--- config.mk ---
export PLATFORM = ihp-sg13g2
export DESIGN_NAME = multdiv_seq
export DESIGN_NICKNAME = d
export VERILOG_FILES = /design/src/rtl/multdiv_seq.sv
export SDC_FILE = /design/constraint.sdc
export NUM_CORES = 1
export LEC_CHECK = 0
export ABC_AREA = 1
export BUFFER_PORTS_ARGS = -buffer_cell sg13g2_buf_2
export CAP_MARGIN = 10
export CELL_PAD_IN_SITES_DETAIL_PLACEMENT = 0
export CELL_PAD_IN_SITES_GLOBAL_PLACEMENT = 2
export CORE_MARGIN = 20
export CORE_UTILIZATION = 37
export CTS_CLUSTER_DIAMETER = 60
export DETAILED_ROUTE_END_ITERATION = 7
export PLACE_DENSITY = 0.82
export SLEW_MARGIN = 20
export SYNTH_ARGS = -nofsm -noshare
export SYNTH_HDL_FRONTEND = slang
export SYNTH_SLANG_ARGS = --single-unit
--- constraint.sdc ---
create_clock -name clock -period 4.18 [get_ports clock]
set_input_delay 0.418 -clock clock [delete_from_list [all_inputs] [get_ports clock]]
set_output_delay 0.418 -clock clock [all_outputs]
set_load 0.05 [all_outputs]
--- src/rtl/multdiv_seq.sv ---
// Iterative signed multiply/divide unit for the execute stage: radix-2 Booth multiply,
// non-restoring divide on magnitudes, one iteration per clock, registered outputs.
module multdiv_seq #(
  parameter int WIDTH = 32,
  parameter int CNT_W = 6
) (
  input  logic             clock,
  input  logic             reset,
  input  logic [WIDTH-1:0] data_operandA,
  input  logic [WIDTH-1:0] data_operandB,
  input  logic             ctrl_MULT,
  input  logic             ctrl_DIV,
  output logic [WIDTH-1:0] data_result,
  output logic             data_exception,
  output logic             data_resultRDY,
  output logic             busy
);

  typedef enum logic [1:0] {IDLE, MUL_RUN, DIV_RUN, DONE} state_t;

  localparam logic [WIDTH-1:0] INT_MIN = {1'b1, {(WIDTH-1){1'b0}}};

  state_t           state, state_nxt;
  logic [CNT_W-1:0] cnt;
  logic             start_mul, start_div, last_iter;

  // Shared datapath: hi is the Booth accumulator or the partial remainder (two guard bits),
  // lo is the multiplier or the dividend/quotient shift register, mcand is multiplicand or |divisor|.
  logic [WIDTH+1:0] hi, mcand;
  logic [WIDTH-1:0] lo;
  logic             q_m1;
  logic             neg_q, div_zero, div_ovf;

  logic [WIDTH-1:0]   abs_a, abs_b;
  logic [WIDTH+1:0]   b_sum, b_hi;
  logic [WIDTH-1:0]   b_lo;
  logic [2*WIDTH-1:0] prod;
  logic               mul_ovf;
  logic [WIDTH+1:0]   d_shift, d_rem;
  logic [WIDTH-1:0]   d_quo, d_res;

  assign abs_a = data_operandA[WIDTH-1] ? (~data_operandA + 1'b1) : data_operandA;
  assign abs_b = data_operandB[WIDTH-1] ? (~data_operandB + 1'b1) : data_operandB;

  always_ff @(posedge clock) begin
    if (reset) state <= IDLE;
    else       state <= state_nxt;
  end

  always_comb begin
    state_nxt = state;
    start_mul = 1'b0;
    start_div = 1'b0;
    last_iter = (cnt == CNT_W'(WIDTH-1));
    case (state)
      IDLE, DONE: begin
        // MULT has priority; a simultaneous DIV request is dropped.
        if (ctrl_MULT) begin
          start_mul = 1'b1;
          state_nxt = MUL_RUN;
        end else if (ctrl_DIV) begin
          start_div = 1'b1;
          state_nxt = DIV_RUN;
        end else begin
          state_nxt = IDLE;
        end
      end
      MUL_RUN, DIV_RUN: if (last_iter) state_nxt = DONE;
      default: state_nxt = IDLE;
    endcase
  end

  // Booth step: examine {lo[0], q_m1}, add/subtract, then arithmetic shift {hi,lo,q_m1} right.
  always_comb begin
    case ({lo[0], q_m1})
      2'b01:   b_sum = hi + mcand;
      2'b10:   b_sum = hi - mcand;
      default: b_sum = hi;
    endcase
    b_hi    = {b_sum[WIDTH+1], b_sum[WIDTH+1:1]};
    b_lo    = {b_sum[0], lo[WIDTH-1:1]};
    prod    = {b_hi[WIDTH-1:0], b_lo};
    mul_ovf = !((&prod[2*WIDTH-1:WIDTH-1]) || !(|prod[2*WIDTH-1:WIDTH-1]));
  end

  // Non-restoring step: quotient bit is 1 when the new partial remainder is non-negative.
  always_comb begin
    d_shift = {hi[WIDTH:0], lo[WIDTH-1]};
    d_rem   = hi[WIDTH+1] ? (d_shift + mcand) : (d_shift - mcand);
    d_quo   = {lo[WIDTH-2:0], ~d_rem[WIDTH+1]};
    if (div_zero)   d_res = '0;
    else if (neg_q) d_res = ~d_quo + 1'b1;
    else            d_res = d_quo;
  end

  always_ff @(posedge clock) begin
    if (reset) begin
      cnt            <= '0;
      hi             <= '0;
      lo             <= '0;
      q_m1           <= 1'b0;
      mcand          <= '0;
      neg_q          <= 1'b0;
      div_zero       <= 1'b0;
      div_ovf        <= 1'b0;
      data_result    <= '0;
      data_exception <= 1'b0;
      data_resultRDY <= 1'b0;
      busy           <= 1'b0;
    end else begin
      data_resultRDY <= 1'b0;
      if (start_mul) begin
        cnt   <= '0;
        busy  <= 1'b1;
        hi    <= '0;
        lo    <= data_operandB;
        q_m1  <= 1'b0;
        mcand <= {{2{data_operandA[WIDTH-1]}}, data_operandA};
      end else if (start_div) begin
        cnt      <= '0;
        busy     <= 1'b1;
        hi       <= '0;
        lo       <= abs_a;
        q_m1     <= 1'b0;
        mcand    <= {2'b00, abs_b};
        neg_q    <= data_operandA[WIDTH-1] ^ data_operandB[WIDTH-1];
        div_zero <= (data_operandB == '0);
        div_ovf  <= (data_operandA == INT_MIN) && (data_operandB == '1);
      end else if (state == MUL_RUN) begin
        cnt  <= cnt + 1'b1;
        hi   <= b_hi;
        lo   <= b_lo;
        q_m1 <= lo[0];
        if (last_iter) begin
          busy           <= 1'b0;
          data_resultRDY <= 1'b1;
          data_result    <= prod[WIDTH-1:0];
          data_exception <= mul_ovf;
        end
      end else if (state == DIV_RUN) begin
        cnt <= cnt + 1'b1;
        hi  <= d_rem;
        lo  <= d_quo;
        if (last_iter) begin
          // INT_MIN / -1 yields magnitude 2^31 with positive sign, i.e. INT_MIN itself.
          busy           <= 1'b0;
          data_resultRDY <= 1'b1;
          data_result    <= d_res;
          data_exception <= div_zero | div_ovf;
        end
      end
    end
  end

endmodule

; Yosys cells after proc, flatten, opt, wreduce, memory -nomap -nowiden
; Index checks and enable logic that the tools add are counted.
[classes]
n_addsub = 8
n_mul = 0
div_mod_pow = 0
order_cmp = 0
eq_ne = 11
shifts = 0
n_mux = 41
bitwise = 8
n_reduce_logical = 16
[ops]
columns = cell, n
row1 = $mux W32, 12
row2 = $mux W34, 5
row3 = $add A32 B1 Y32 const B, 3
row4 = $not A32 Y32, 3
row5 = $add A34 B34 Y34, 2
row6 = $pmux W34 S2, 1
row7 = $sub A34 B34 Y34, 2
row8 = $eq A32 B32 Y1 const B, 2
row9 = $reduce_and A33 Y1, 1
row10 = $reduce_or A33 Y1, 1
row11 = $logic_not A32 Y1, 1
row12 = $mux W1, 17
row13 = $mux W6, 2
row14 = $add A6 B1 Y6 const B, 1
row15 = $eq A2 B2 Y1 const B, 3
row16 = $eq A6 B5 Y1 const B, 1
row17 = $mux W2, 3
row18 = $ne A2 B2 Y1 const B, 3
row19 = $reduce_and A5 Y1, 1
row20 = $eq A2 B1 Y1 const B, 2
row21 = $pmux W2 S2, 1
row22 = $reduce_bool A2 Y1, 2
row23 = $reduce_bool A4 Y1, 1
row24 = $reduce_or A2 Y1, 2
row25 = 9 further kinds, 12
[totals]
reg_bits = 147
latchBits = 0
mem_bits_rw = 0
mem_bits_ro = 0
out_inout_bits = 35
word_cells = 97
memories = 0

; Depth between registers and ports, before layout
; Gate-level depths: netlist of the first run.
[depth]
ltp_word = 10
mapped_depth = 47
ltp_nobuf = 45

; Least setup slack after synthesis of the first run
; No wires, ideal clock.
[synth_path]
kind = flip-flop to flip-flop
start = register mcand[0]
end = register data_result[29]
setup_ps = 123
arrival_ps = 3695
setup_slack_ps = 362
path_stages_with_launch = 38
n_path_buf = 8
cell_sequence = dfrbpq_1 buf_8 nor2_2 nand4_1 buf_2 nor3_2 nand4_1 buf_2 nor3_2 nand4_1 buf_2 nor3_2 nand4_1 nor3_2 nand3_1 buf_2 nor2_2 nand3_1 [2 not listed] nand4_1 xnor2_1 nand2_1 o21ai_1 nand2b_1 nor2b_1 nand2_2 nand3_1 nand3_1 buf_4 nor3_2 nand4_1 buf_4 nor3_2 nand3_1 nand3_1 nand3_1 a21oi_2
[synth_via]
elab_chain_cells = 10
word_cells_on_any_way = 11
[synth_rtl]
columns = element, line_no
row1 = "start, declared", 29  ; logic [WIDTH+1:0] hi, mcand;
row2 = "start signal, assigned", 118  ; mcand <= {{2{data_operandA[WIDTH-1]}}, data_operandA};
row3 = "start signal, assigned", 125  ; mcand <= {2'b00, abs_b};
row4 = $sub A34 B34 Y34 or $add A34 B34 Y34 (tied branches), 89  ; d_rem = hi[WIDTH+1] ? (d_shift + mcand) : (d_shift - mcand);
row5 = $mux W34 (*), 89
row6 = $not A1 Y1 (*), 90  ; d_quo = {lo[WIDTH-2:0], ~d_rem[WIDTH+1]};
row7 = $not A32 Y32 (*), 92  ; else if (neg_q) d_res = ~d_quo + 1'b1;
row8 = $add A32 B1 Y32 (*), 92
row9 = $mux W32 (*), 92
row10 = $mux W32 (*), 91  ; if (div_zero) d_res = '0;
row11 = $mux W32 (*), 144  ; if (last_iter) begin
row12 = $mux W32 (*), 140  ; end else if (state == DIV_RUN) begin
row13 = $mux W32 (*), 129  ; end else if (state == MUL_RUN) begin
row14 = "end signal, assigned", 137  ; data_result <= prod[WIDTH-1:0];
row15 = "end signal, assigned", 148  ; data_result <= d_res;
row16 = "end, declared", 13  ; output logic [WIDTH-1:0] data_result,
; Mark *: on every way between the ends. The rest lies on a longest branch, timed or not. The select of a mux whose other input is x is not followed.
; A chain may end at the register's enable or synchronous reset.

; Worst setup path in the final report of the first run
[layout_path]
start = register mcand[1]
end = register data_result[14]
; Same word-level chain as after synthesis.

==> reports/metrics.yaml, run 1 <==
run_status:
  status: "finished with violations"
  violations: "fanout limit"
timing:
  whs_ps: 279
  tightest_slew_ps: 574
  maxSlewViolCount: 0
  max_freq_ghz: 0.243
  min_period_ps: 4120
  hold_violations: 0
  rsz0062_at_grt: "yes"
  setup_violations: 0
  drv_fanout: 1
  setup_tns_ps: 0
  post-route-period-util_pct: 98.6
  relSlewSlack_pct: 77.1
  fin_skew_ps: 9.63
finish:
  regArea_um2: 7160
  fin_util_pct: 44.5
  fin_cells: 2727
  fin_area_um2: 30000
  diodes: 0
  final_nets: 2783
  drive_gt1_share_pct: 10.7
  syn2layout_area_growth_pct: 17.3
  fill_cells: 4463
  multi_input_area_um2: 15900
flow_run:
  maxCapViolations: 0
power_and_ir_drop:
  power_leakage_nw: 2430
  vdd_drop_max_uv: 8740
  p_per_area_nw_per_um2: 199
floorplanning:
  io_pins: 103
  coreArea_um2: 67500
  die_y_um: 303
  dieArea_um2: 91800
  tap_cells: 0
  initial_core_util_pct: 37.9
  fp.dieW_um: 303
  rows: 68
synthesis:
  synth_ff_type: "dfrbpq_1"
  syn-cell-area_um2: 25600
  yosysTopAreaCellShare_pct: 27.9
  ys_top_cells_by_count: "463 x nand2_1, 322 x a21oi_1, 244 x o21ai_1"
  syn_inst: 2333
  ys_seq_area_share_pct: 27.9
  syn_area_per_cell_um2: 11.0
  yosysTopAreaCell: "dfrbpq_1"
  ys_warn_count: 1
  yosysMostFrequentCell: "nand2_1"
  synth.distinct_cells: 33
  ys_ff_latch: 146
  synth_area_leaders: "dfrbpq_1 28%, nand2_1 13%, a21oi_1 11%"
critical_path:
  r2r_end: "data_result[14]"
  worst_ep_required_time_ps: 4440
  cp-end-kind: "flop"
  crit_top_cell: "nand4_1"
  cp_max_fo: 6
  cpPeakStageDelay_ps: 190
  r2r_slack_ps: 60
  path_class: "flop to flop"
  critPathLaunchType: "flop"
  setup.worst_path.end: "data_result[14]"
  cpMaxStageDelayCell: "dfrbpq_2"
  rr_worst_depth: 35
  critPathLaunch: "mcand[1]"
  arrival_ps: 4380
  reg2reg_from: "mcand[1]"
detailed_routing:
  dr.first_iter.drc_count: 869
  ant_nets: 0
  remaining_drc_errors: 0
  drt_wl_total_um: 69700
  route.vias.total: 16022
  routed_via_density: 5.88
  wl_per_cell_um: 25.5
  first_pass_iters: 5
clocking:
  clk_latency_ps: 390
  cts_root_buf: "buf_8"
  cts.sinks: 146
  cts.clk_slew.worst_paths_ps: 30
  cts_hold_buf: 0
  ctsLongestPathBuffers: 3
  cts_tree: "built"
  htreeDepth: 5
  cts_buffers: 49
global_route:
  grt_antenna_before_repair: 0
  grt_pass1_wl_um: 105000
  grt_pass1_vias: 15684
  track_usage_pct: 9.71
  overflow: 0
  grt_max_degree: 17
place:
  dpl.hpwl_um: 57100
  place.gp.congestion: 0.520
  io_buffers: 102
  dpl-instance-area_um2: 27600
  dp.cells: 2611
hold_path:
  min_path_type: "input port to flop"
## area by class of cell
type / instances / area share (%)
Tie cell: 146 / 3.53
Sequential cell: 146 / 23.8
Clock inverter: 14 / 0.254
Timing Repair Buffer: 371 / 9.79
Inverter: 245 / 4.49
Clock buffer: 49 / 5.01
Multi-Input combinational cell: 1756 / 53.1
## cell usage in the layout, fill, tap and decap left out, drive strengths merged, types with 11 or more instances in the layout
cell type | Yosys | layout
nand4 | 19 | 19
tiehi | 1 | 146
nand2 | 473 | 473
a21o | 23 | 23
nor2 | 238 | 238
xnor2 | 70 | 70
buf | 184 | 420
nor3 | 32 | 32
xor2 | 11 | 11
nand3 | 128 | 128
nand3b | 17 | 17
nor4 | 12 | 12
nand2b | 51 | 51
a21oi | 324 | 324
a221oi | 11 | 11
nor2b | 39 | 39
o21ai | 244 | 244
inv | 245 | 259
a22oi | 50 | 50
dfrbpq | 146 | 146
## cell families after synthesis
kind of cell,Yosys count,share of synthesized area [%]
AO/OA/AOI/OAI,652,24.1
other,1,0.0284
flip-flops,146,27.9
buffers and inverters,430,11.3
XOR/XNOR,81,4.59
AND/OR/NAND/NOR,1023,32.1
## metrics by stage
| step | worst slack, ps | power, mW |
|---|---|---|
| 3_5_place_dp | -35.8 | 4.13 |
| 2_1_floorplan | 362 | 3.62 |
| 5_1_grt | -333 | 6.33 |
| 4_1_cts | 2.72 | 5.87 |
| 6_report | 59.7 | 5.97 |
| 3_3_place_gp | 108 | 4.12 |
## state kept, by name, indices dropped and copies added (netlist names)
signal          cells
busy                1
q_m1                1
cnt                 6
data_resultRDY      1
lo                 32
mcand              33
div_zero            1
data_result        32
data_exception      1
neg_q               1
hi                 34
state               2
div_ovf             1
## power by group
group          internal, mW  total, mW  switching (mW)
clock                  1.15       1.72           0.568
combinational         0.745       2.09            1.34
sequential             2.06       2.17           0.105
total                  3.95       5.97            2.01
## worst max-delay path, delay by kind of cell, from the launching register on
| family | cells | cell delay [ps] |
|---|---|---|
| AOI/OAI and AO/OA | 4 | 360 |
| xor gates and xnor gates | 2 | 200 |
| buffers and inverters | 4 | 450 |
| DFF | 1 | 190 |
| and+or+nand+nor | 25 | 2800 |
## worst min path at each step
stage	to	start	cells after the start	slack (ps)
6_report	mcand[8]	data_operandA[8]	3	280
5_1_grt	mcand[5]	data_operandA[5]	3	250
4_1_cts	mcand[8]	data_operandA[8]	3	240
3_5_place_dp	cnt[4]	cnt[4]	2	300
3_3_place_gp	cnt[4]	cnt[4]	2	290
2_1_floorplan	cnt[4]	cnt[4]	2	280
## layer usage
layer	vias up	global-route usage [%]	wire [µm]
Metal5	-	0	34
Metal4	5	0.0415	2520
Metal3	371	16.1	31400
Metal2	7267	23.4	35700
Metal1	8379	-	-
## what timing repair did
action                                  CTS  global route
endpoints found under the setup margin    6            38
setup buffers                             9            48
pin swaps                                11            57
resized for setup                         6           104
No activity file was read; power rests on OpenSTA's default activity.
==> run 2, diff against run 1 <==
ABC_AREA = not set   (was 1)
CORE_MARGIN = 18   (was 20)
CORE_UTILIZATION = 39   (was 37)
PLACE_DENSITY = 0.83   (was 0.82)
==> reports/metrics.yaml, run 2 <==
run_status:
  status: "finished with violations"
  violations: "fanout limit"
finish:
  drive_gt1_share_pct: 8.32  # -2.4 points
  final_cell_mix: "368 x buf_1, 316 x nor2_1, 296 x a21oi_1, 240 x nand2_1, 222 x xnor2_1"
  largest_reg_flops: 34  # unchanged
  syn2layout_area_growth_pct: 15.0
  diodes: 0  # unchanged
  final_nets: 3047  # +9.5%
  final_common_cell: "buf_1"
  fin_area_um2: 35900  # +20%
  regMostFlops: "hi"
  top_regs: "hi x34, mcand x33"
critical_path:
  rr_worst_depth: 28  # -20%
  worst_ep_required_time_ps: 4360  # -80 ps
  cp-end-kind: "flop"
  crit_top_cell: "nor4_2"
  r2r_end: "data_exception"
  cp_max_fo: 7  # +1
  critPathLaunchType: "flop"
  cpPeakStageDelay_ps: 220  # +30 ps
  r2r_slack_ps: 210  # +150 ps
  cpMaxStageDelayCell: "and4_2"
  reg2reg_from: "mcand[1]"
  arrival_ps: 4150  # -230 ps
  path_class: "flop to flop"
synthesis:
  ys_warn_count: 1  # unchanged
  yosysTopAreaCellShare_pct: 22.9  # -5.0 points
  synth.distinct_cells: 39  # +18%
  yosysTopAreaCell: "dfrbpq_1"
  ys_seq_area_share_pct: 22.9  # -5.0 points
  synth_ff_type: "dfrbpq_1"
  ys_top_cells_by_count: "320 x nor2_1, 316 x buf_1, 302 x a21oi_1"
  syn-cell-area_um2: 31200  # +22%
  synth_area_leaders: "dfrbpq_1 23%, xnor2_1 10%, a21oi_1 8.8%"
  syn_inst: 2646  # +13%
  syn_area_per_cell_um2: 11.8  # +7.5%
  yosysMostFrequentCell: "nor2_1"
  ys_ff_latch: 146  # unchanged
timing:
  drv_fanout: 1  # unchanged
  hold_violations: 0  # unchanged
  setup_violations: 0  # unchanged
  max_freq_ghz: 0.252  # +3.8%
  min_period_ps: 3970  # -152 ps
  relSlewSlack_pct: 76.3  # -0.77 points
  maxSlewViolCount: 0  # unchanged
  rsz0062_at_grt: "yes"
  setup_ws_ps: 212  # +152 ps
  tightest_slew_ps: 593  # +19.3 ps
  fin_skew_ps: 17.5  # +7.85 ps
  post-route-period-util_pct: 94.9  # -3.6 points
power_and_ir_drop:
  seq_power_share_pct: 30.5  # -5.8 points
  switching_power_mw: 2.25  # +12%
  vdd_drop_max_uv: 4200  # -52%
  combPwrFrac_pct: 35.4  # +0.5 points
  clockPowerShare_pct: 34.0  # +5.2 points
  switching_share_pct: 32.2  # -1.5 points
  power_leakage_nw: 2830  # +17%
  p_per_area_nw_per_um2: 195  # -2.0%
  p_int_mw: 4.74  # +20%
clocking:
  cts_buffers: 49  # unchanged
  htreeDepth: 5  # unchanged
  cts.sinks: 146  # unchanged
  cts_root_buf: "buf_16"
  clk_latency_ps: 310  # -80 ps
  ctsLongestPathBuffers: 3  # unchanged
  cts.clk_slew.worst_paths_ps: 20  # about the same
  cts_tree: "built"
  cts_hold_buf: 0  # unchanged
floorplanning:
  rows: 74  # +8.8%
  die_y_um: 319  # +5.2%
  fp.dieW_um: 319  # +5.2%
  initial_core_util_pct: 39.5  # +1.6 points
  tap_cells: 0  # unchanged
  coreArea_um2: 78900  # +17%
  dieArea_um2: 102000  # +11%
  io_pins: 103  # unchanged
global_route:
  track_usage_pct: 10.5  # +0.79 points
  grt_antenna_before_repair: 0  # unchanged
  grt_pass1_vias: 18293  # +17%
  grt_pass1_wl_um: 126000  # +20%
  grt_max_degree: 17  # unchanged
  overflow: 0  # unchanged
detailed_routing:
  dr.first_iter.drc_count: 1318  # +52%
  wl_per_cell_um: 27.7  # +8.6%
  remaining_drc_errors: 0  # unchanged
  first_pass_iters: 5  # unchanged
  route.vias.total: 19106  # +19%
  routed_via_density: 6.39  # +8.7%
  ant_nets: 0  # unchanged
  drt_wl_total_um: 83000  # +19%
place:
  io_buffers: 102  # unchanged
  place.gp.congestion: 0.499  # -4.1%
  dpl.hpwl_um: 67100  # +18%
  dpl-instance-area_um2: 32800  # +19%
  pre_cts_ws_ps: 64.9  # +101 ps
hold_path:
  hp-start: "reset"
  min_path_type: "input port to flop"
  min_path_cells: 2  # -1
  min_to: "data_result[24]"
flow_run:
  maxCapViolations: 0  # unchanged
-- run 2: final cells by class --
cell class / instances / area [µm²]
Timing Repair Buffer: 503 / 4070
Inverter: 63 / 347
Fill cell: 5055 / 43100
Clock buffer: 49 / 2220
Sequential cell: 146 / 7160
Tie cell: 146 / 1060
Multi-Input combinational cell: 2070 / 20900
Clock inverter: 14 / 76.2
-- run 2: worst max-delay path by stage --
stage | start | endpoint | slack [ps] | cells past startpoint
after floorplan | mcand[0] | data_exception | 610 | 29
after global placement | mcand[0] | data_exception | 110 | 26
after detailed placement | mcand[0] | data_exception | 60 | 26
after CTS | mcand[1] | data_exception | 50 | 27
after global routing | mcand[1] | data_exception | -90 | 28
final | mcand[1] | data_exception | 210 | 28
-- run 2: metrics by stage --
| stage | TNS, ps | std cells | utilization, % | hold slack (ps) | power, mW |
|---|---|---|---|---|---|
| global route | -350 | 2991 | 45.4 | 224 | 7.37 |
| finish | 0 | 2991 | 45.4 | 280 | 6.99 |
| global placement | 0 | 2877 | 41.6 | 290 | 4.46 |
| CTS | 0 | 2940 | 44.5 | 224 | 6.89 |
| detailed placement | 0 | 2877 | 41.6 | 299 | 4.49 |
| floorplan | 0 | 2791 | - | 281 | 3.91 |
-- run 2: what timing repair did --
item	in CTS	in global routing
gates resized for setup	0	60
setup endpoints to repair	0	38
setup buffers	0	54
-- run 2: cells by family (layout without fill, tap and decap cells) --
logic type | after synthesis | count (layout) | synth area share [%]
flops | 146 | 146 | 22.9
mux | 29 | 29 | 1.76
compound gates | 671 | 671 | 21.5
other cells | 1 | 146 | 0.0233
buf+inv | 429 | 629 | 10.7
xor+xnor | 267 | 267 | 12.4
simple gates | 1103 | 1103 | 30.7
-- run 2: worst max-delay path, delay by kind of cell, from the launching register on --
family	cells	cell delay, ps
AND/OR/NAND/NOR	15	1990
XOR/XNOR	2	300
buffers and inverters	6	690
AO/OA/AOI/OAI	5	660
flip-flops	1	210
-- run 2: power by group through the flow --
stage | logic, mW | registers (mW) | clock network, mW
floorplan | 1.86 | 2.05 | 0
global placement | 2.31 | 2.15 | 0
CTS | 2.36 | 2.13 | 2.40
detailed placement | 2.35 | 2.15 | 0
global route | 2.75 | 2.15 | 2.47
finish | 2.48 | 2.14 | 2.38
-- run 2: layer usage --
metal | GRT usage, % | vias up | wire (µm)
Metal5 | 0 | - | 10
Metal4 | 0.147 | 2 | 3780
Metal3 | 16.3 | 612 | 36000
Metal2 | 26.7 | 8892 | 43200
Metal1 | - | 9600 | -
==> run 3, diff against run 2 <==
CORE_UTILIZATION = 40   (was 39)
CTS_BUF_LIST = sg13g2_buf_2 sg13g2_buf_4 sg13g2_buf_8   (was not set)
PLACE_DENSITY = 0.85   (was 0.83)
==> reports/metrics.yaml, run 3 (synthesis gave the netlist of run 2 again) <==
hold_path:
  hp-start: "busy"
  min_path_type: "flop to flop"
global_route:
  grt_pass1_vias: 18279  # -0.077%
  grt_antenna_before_repair: 0  # unchanged
  track_usage_pct: 10.6  # +0.14 points
  grt_pass1_wl_um: 125000  # -1.2%
  overflow: 0  # unchanged
  grt_max_degree: 17  # unchanged
timing:
  setup_violations: 0  # unchanged
  max_freq_ghz: 0.251  # -0.46%
  drv_fanout: 1  # unchanged
  min_period_ps: 3990  # +18.2 ps
  hold_violations: 0  # unchanged
  relSlewSlack_pct: 77.0  # +0.69 points
  maxSlewViolCount: 0  # unchanged
  setup_ws_ps: 193  # -18.2 ps
  fin_skew_ps: 12.4  # -5.10 ps
  setup_tns_ps: 0  # unchanged
  post-route-period-util_pct: 95.4  # +0.44 points
  tightest_slew_ps: 576  # -17.2 ps
finish:
  largest_reg_flops: 34  # unchanged
  top_regs: "hi x34, mcand x33"
  multi_input_area_um2: 20900  # about the same
  regMostFlops: "hi"
  fill_cells: 5013  # -0.83%
  regArea_um2: 7150  # about the same
  fin_area_um2: 34300  # -4.3%
  drive_gt1_share_pct: 8.21  # -0.12 points
  final_cell_mix: "317 x nor2_1, 314 x buf_1, 296 x a21oi_1, 241 x nand2_1, 222 x xnor2_1"
  final_common_cell: "nor2_1"
  final_nets: 2992  # -1.8%
  syn2layout_area_growth_pct: 10.0
detailed_routing:
  wl_per_cell_um: 27.7  # -0.25%
  remaining_drc_errors: 0  # unchanged
  dr.first_iter.drc_count: 1389  # +5.4%
  first_pass_iters: 7  # +2
  ant_nets: 0  # unchanged
  routed_via_density: 6.42  # +0.58%
  drt_wl_total_um: 81300  # -2.1%
  route.vias.total: 18869  # -1.2%
clocking:
  cts_hold_buf: 0  # unchanged
  htreeDepth: 5  # unchanged
  ctsLongestPathBuffers: 3  # unchanged
  cts_buffers: 49  # unchanged
  cts_root_buf: "buf_8"
  cts.clk_slew.worst_paths_ps: 30  # about the same
  cts.sinks: 146  # unchanged
  cts_tree: "built"
  clk_latency_ps: 330  # +20 ps
critical_path:
  worst_ep_required_time_ps: 4390  # +30 ps
  critPathLaunch: "mcand[1]"
  cp_max_fo: 5  # -2
  r2r_slack_ps: 190  # -20 ps
  cpPeakStageDelay_ps: 250  # +30 ps
  cpMaxStageDelayCell: "or4_1"
  crit_top_cell: "buf_2"
  reg2reg_from: "mcand[1]"
  path_class: "flop to flop"
  cp-end-kind: "flop"
  arrival_ps: 4190  # +40 ps
  rr_worst_depth: 29  # +3.6%
  setup.worst_path.end: "data_exception"
  r2r_end: "data_exception"
  critPathLaunchType: "flop"
place:
  io_buffers: 102  # unchanged
  dpl.hpwl_um: 66000  # -1.8%
  pre_cts_ws_ps: -21.2  # -86.1 ps
  dpl-instance-area_um2: 32500  # -1.1%
  place.gp.congestion: 0.510  # +2.3%
flow_run:
  maxCapViolations: 0  # unchanged
power_and_ir_drop:
  vdd_drop_max_uv: 4550  # +8.1%
  switching_share_pct: 35.0  # +2.8 points
  p_int_mw: 3.85  # -19%
  combPwrFrac_pct: 40.7  # +5.3 points
  switching_power_mw: 2.07  # -8.2%
  clockPowerShare_pct: 23.4  # -11 points
  power_leakage_nw: 2760  # -2.6%
  p_per_area_nw_per_um2: 172  # -12%
  seq_power_share_pct: 36.0  # +5.5 points
floorplanning:
  dieArea_um2: 99400  # -2.2%
  io_pins: 103  # unchanged
  tap_cells: 0  # unchanged
  fp.dieW_um: 315  # -1.1%
  die_y_um: 315  # -1.1%
  initial_core_util_pct: 40.5  # +1.0 points
  coreArea_um2: 77000  # -2.5%
  rows: 73  # -1.4%
run_status:
  status: "finished with violations"
  violations: "fanout limit"
==> run 3: changes by cell type in the layout (fill, tap and decap cells not counted), sizes merged <==
cell | before | now
buf | 552 | 497
antennanp | 0 | 1
==> run 3: power by group through the flow <==
stage / Clock (mW) / Combinational, mW / Sequential (mW)
2_1_floorplan: 0 / 1.86 / 2.05
3_3_place_gp: 0 / 2.25 / 2.14
3_5_place_dp: 0 / 2.27 / 2.14
4_1_cts: 1.40 / 2.29 / 2.13
5_1_grt: 1.48 / 2.67 / 2.14
6_report: 1.38 / 2.41 / 2.13
==> run 3: worst max-delay path: cells and delay by family, from the launching register on <==
| kind | cells | cell delay, ps |
|---|---|---|
| xor+xnor | 2 | 250 |
| flops | 1 | 180 |
| buf+inv | 8 | 850 |
| mux | 1 | 180 |
| simple gates | 11 | 1470 |
| compound gates | 7 | 910 |
==> run 3: what timing repair did <==
item / in CTS / in global routing
setup buffers: 1 / 38
setup endpoints to repair: 1 / 41
pin swaps: 1 / 59
resized for setup: 0 / 52
==> run 3: final cells by class <==
cell class                      instances  share of cell area [%]
Clock inverter                         14                   0.222
Sequential cell                       146                    20.8
Timing Repair Buffer                  448                    10.5
Antenna cell                            1                  0.0159
Multi-Input combinational cell       2070                    61.0
Tie cell                              146                    3.09
Inverter                               63                    1.00
Clock buffer                           49                    3.37
==> run 3: layer usage <==
layer / vias up / part of all wire, % / track usage [%] / wire [µm]
Metal1: 9504 / - / - / -
Metal2: 8725 / 51 / 26.6 / 41700
Metal3: 638 / 43 / 16.6 / 35300
Metal4: 2 / 5.3 / 0.387 / 4310
Metal5: - / 0.021 / 0 / 17
==> run 3: worst min path at each step <==
stage / slack, ps / end / cells after the start
after floorplan: 280 / div_ovf / 2
after global placement: 290 / busy / 2
after detailed placement: 300 / div_ovf / 2
after CTS: 280 / data_result[24] / 2
after global routing: 270 / data_result[24] / 2
final: 300 / busy / 2
==> run 3: through the flow <==
step	hold WS, ps	utilization [%]	total power [mW]	instances
2_1_floorplan	281	-	3.91	2791
3_3_place_gp	290	42.2	4.39	2835
3_5_place_dp	295	42.2	4.42	2835
4_1_cts	275	43.8	5.82	2899
5_1_grt	268	44.6	6.29	2936
6_report	296	44.6	5.92	2937
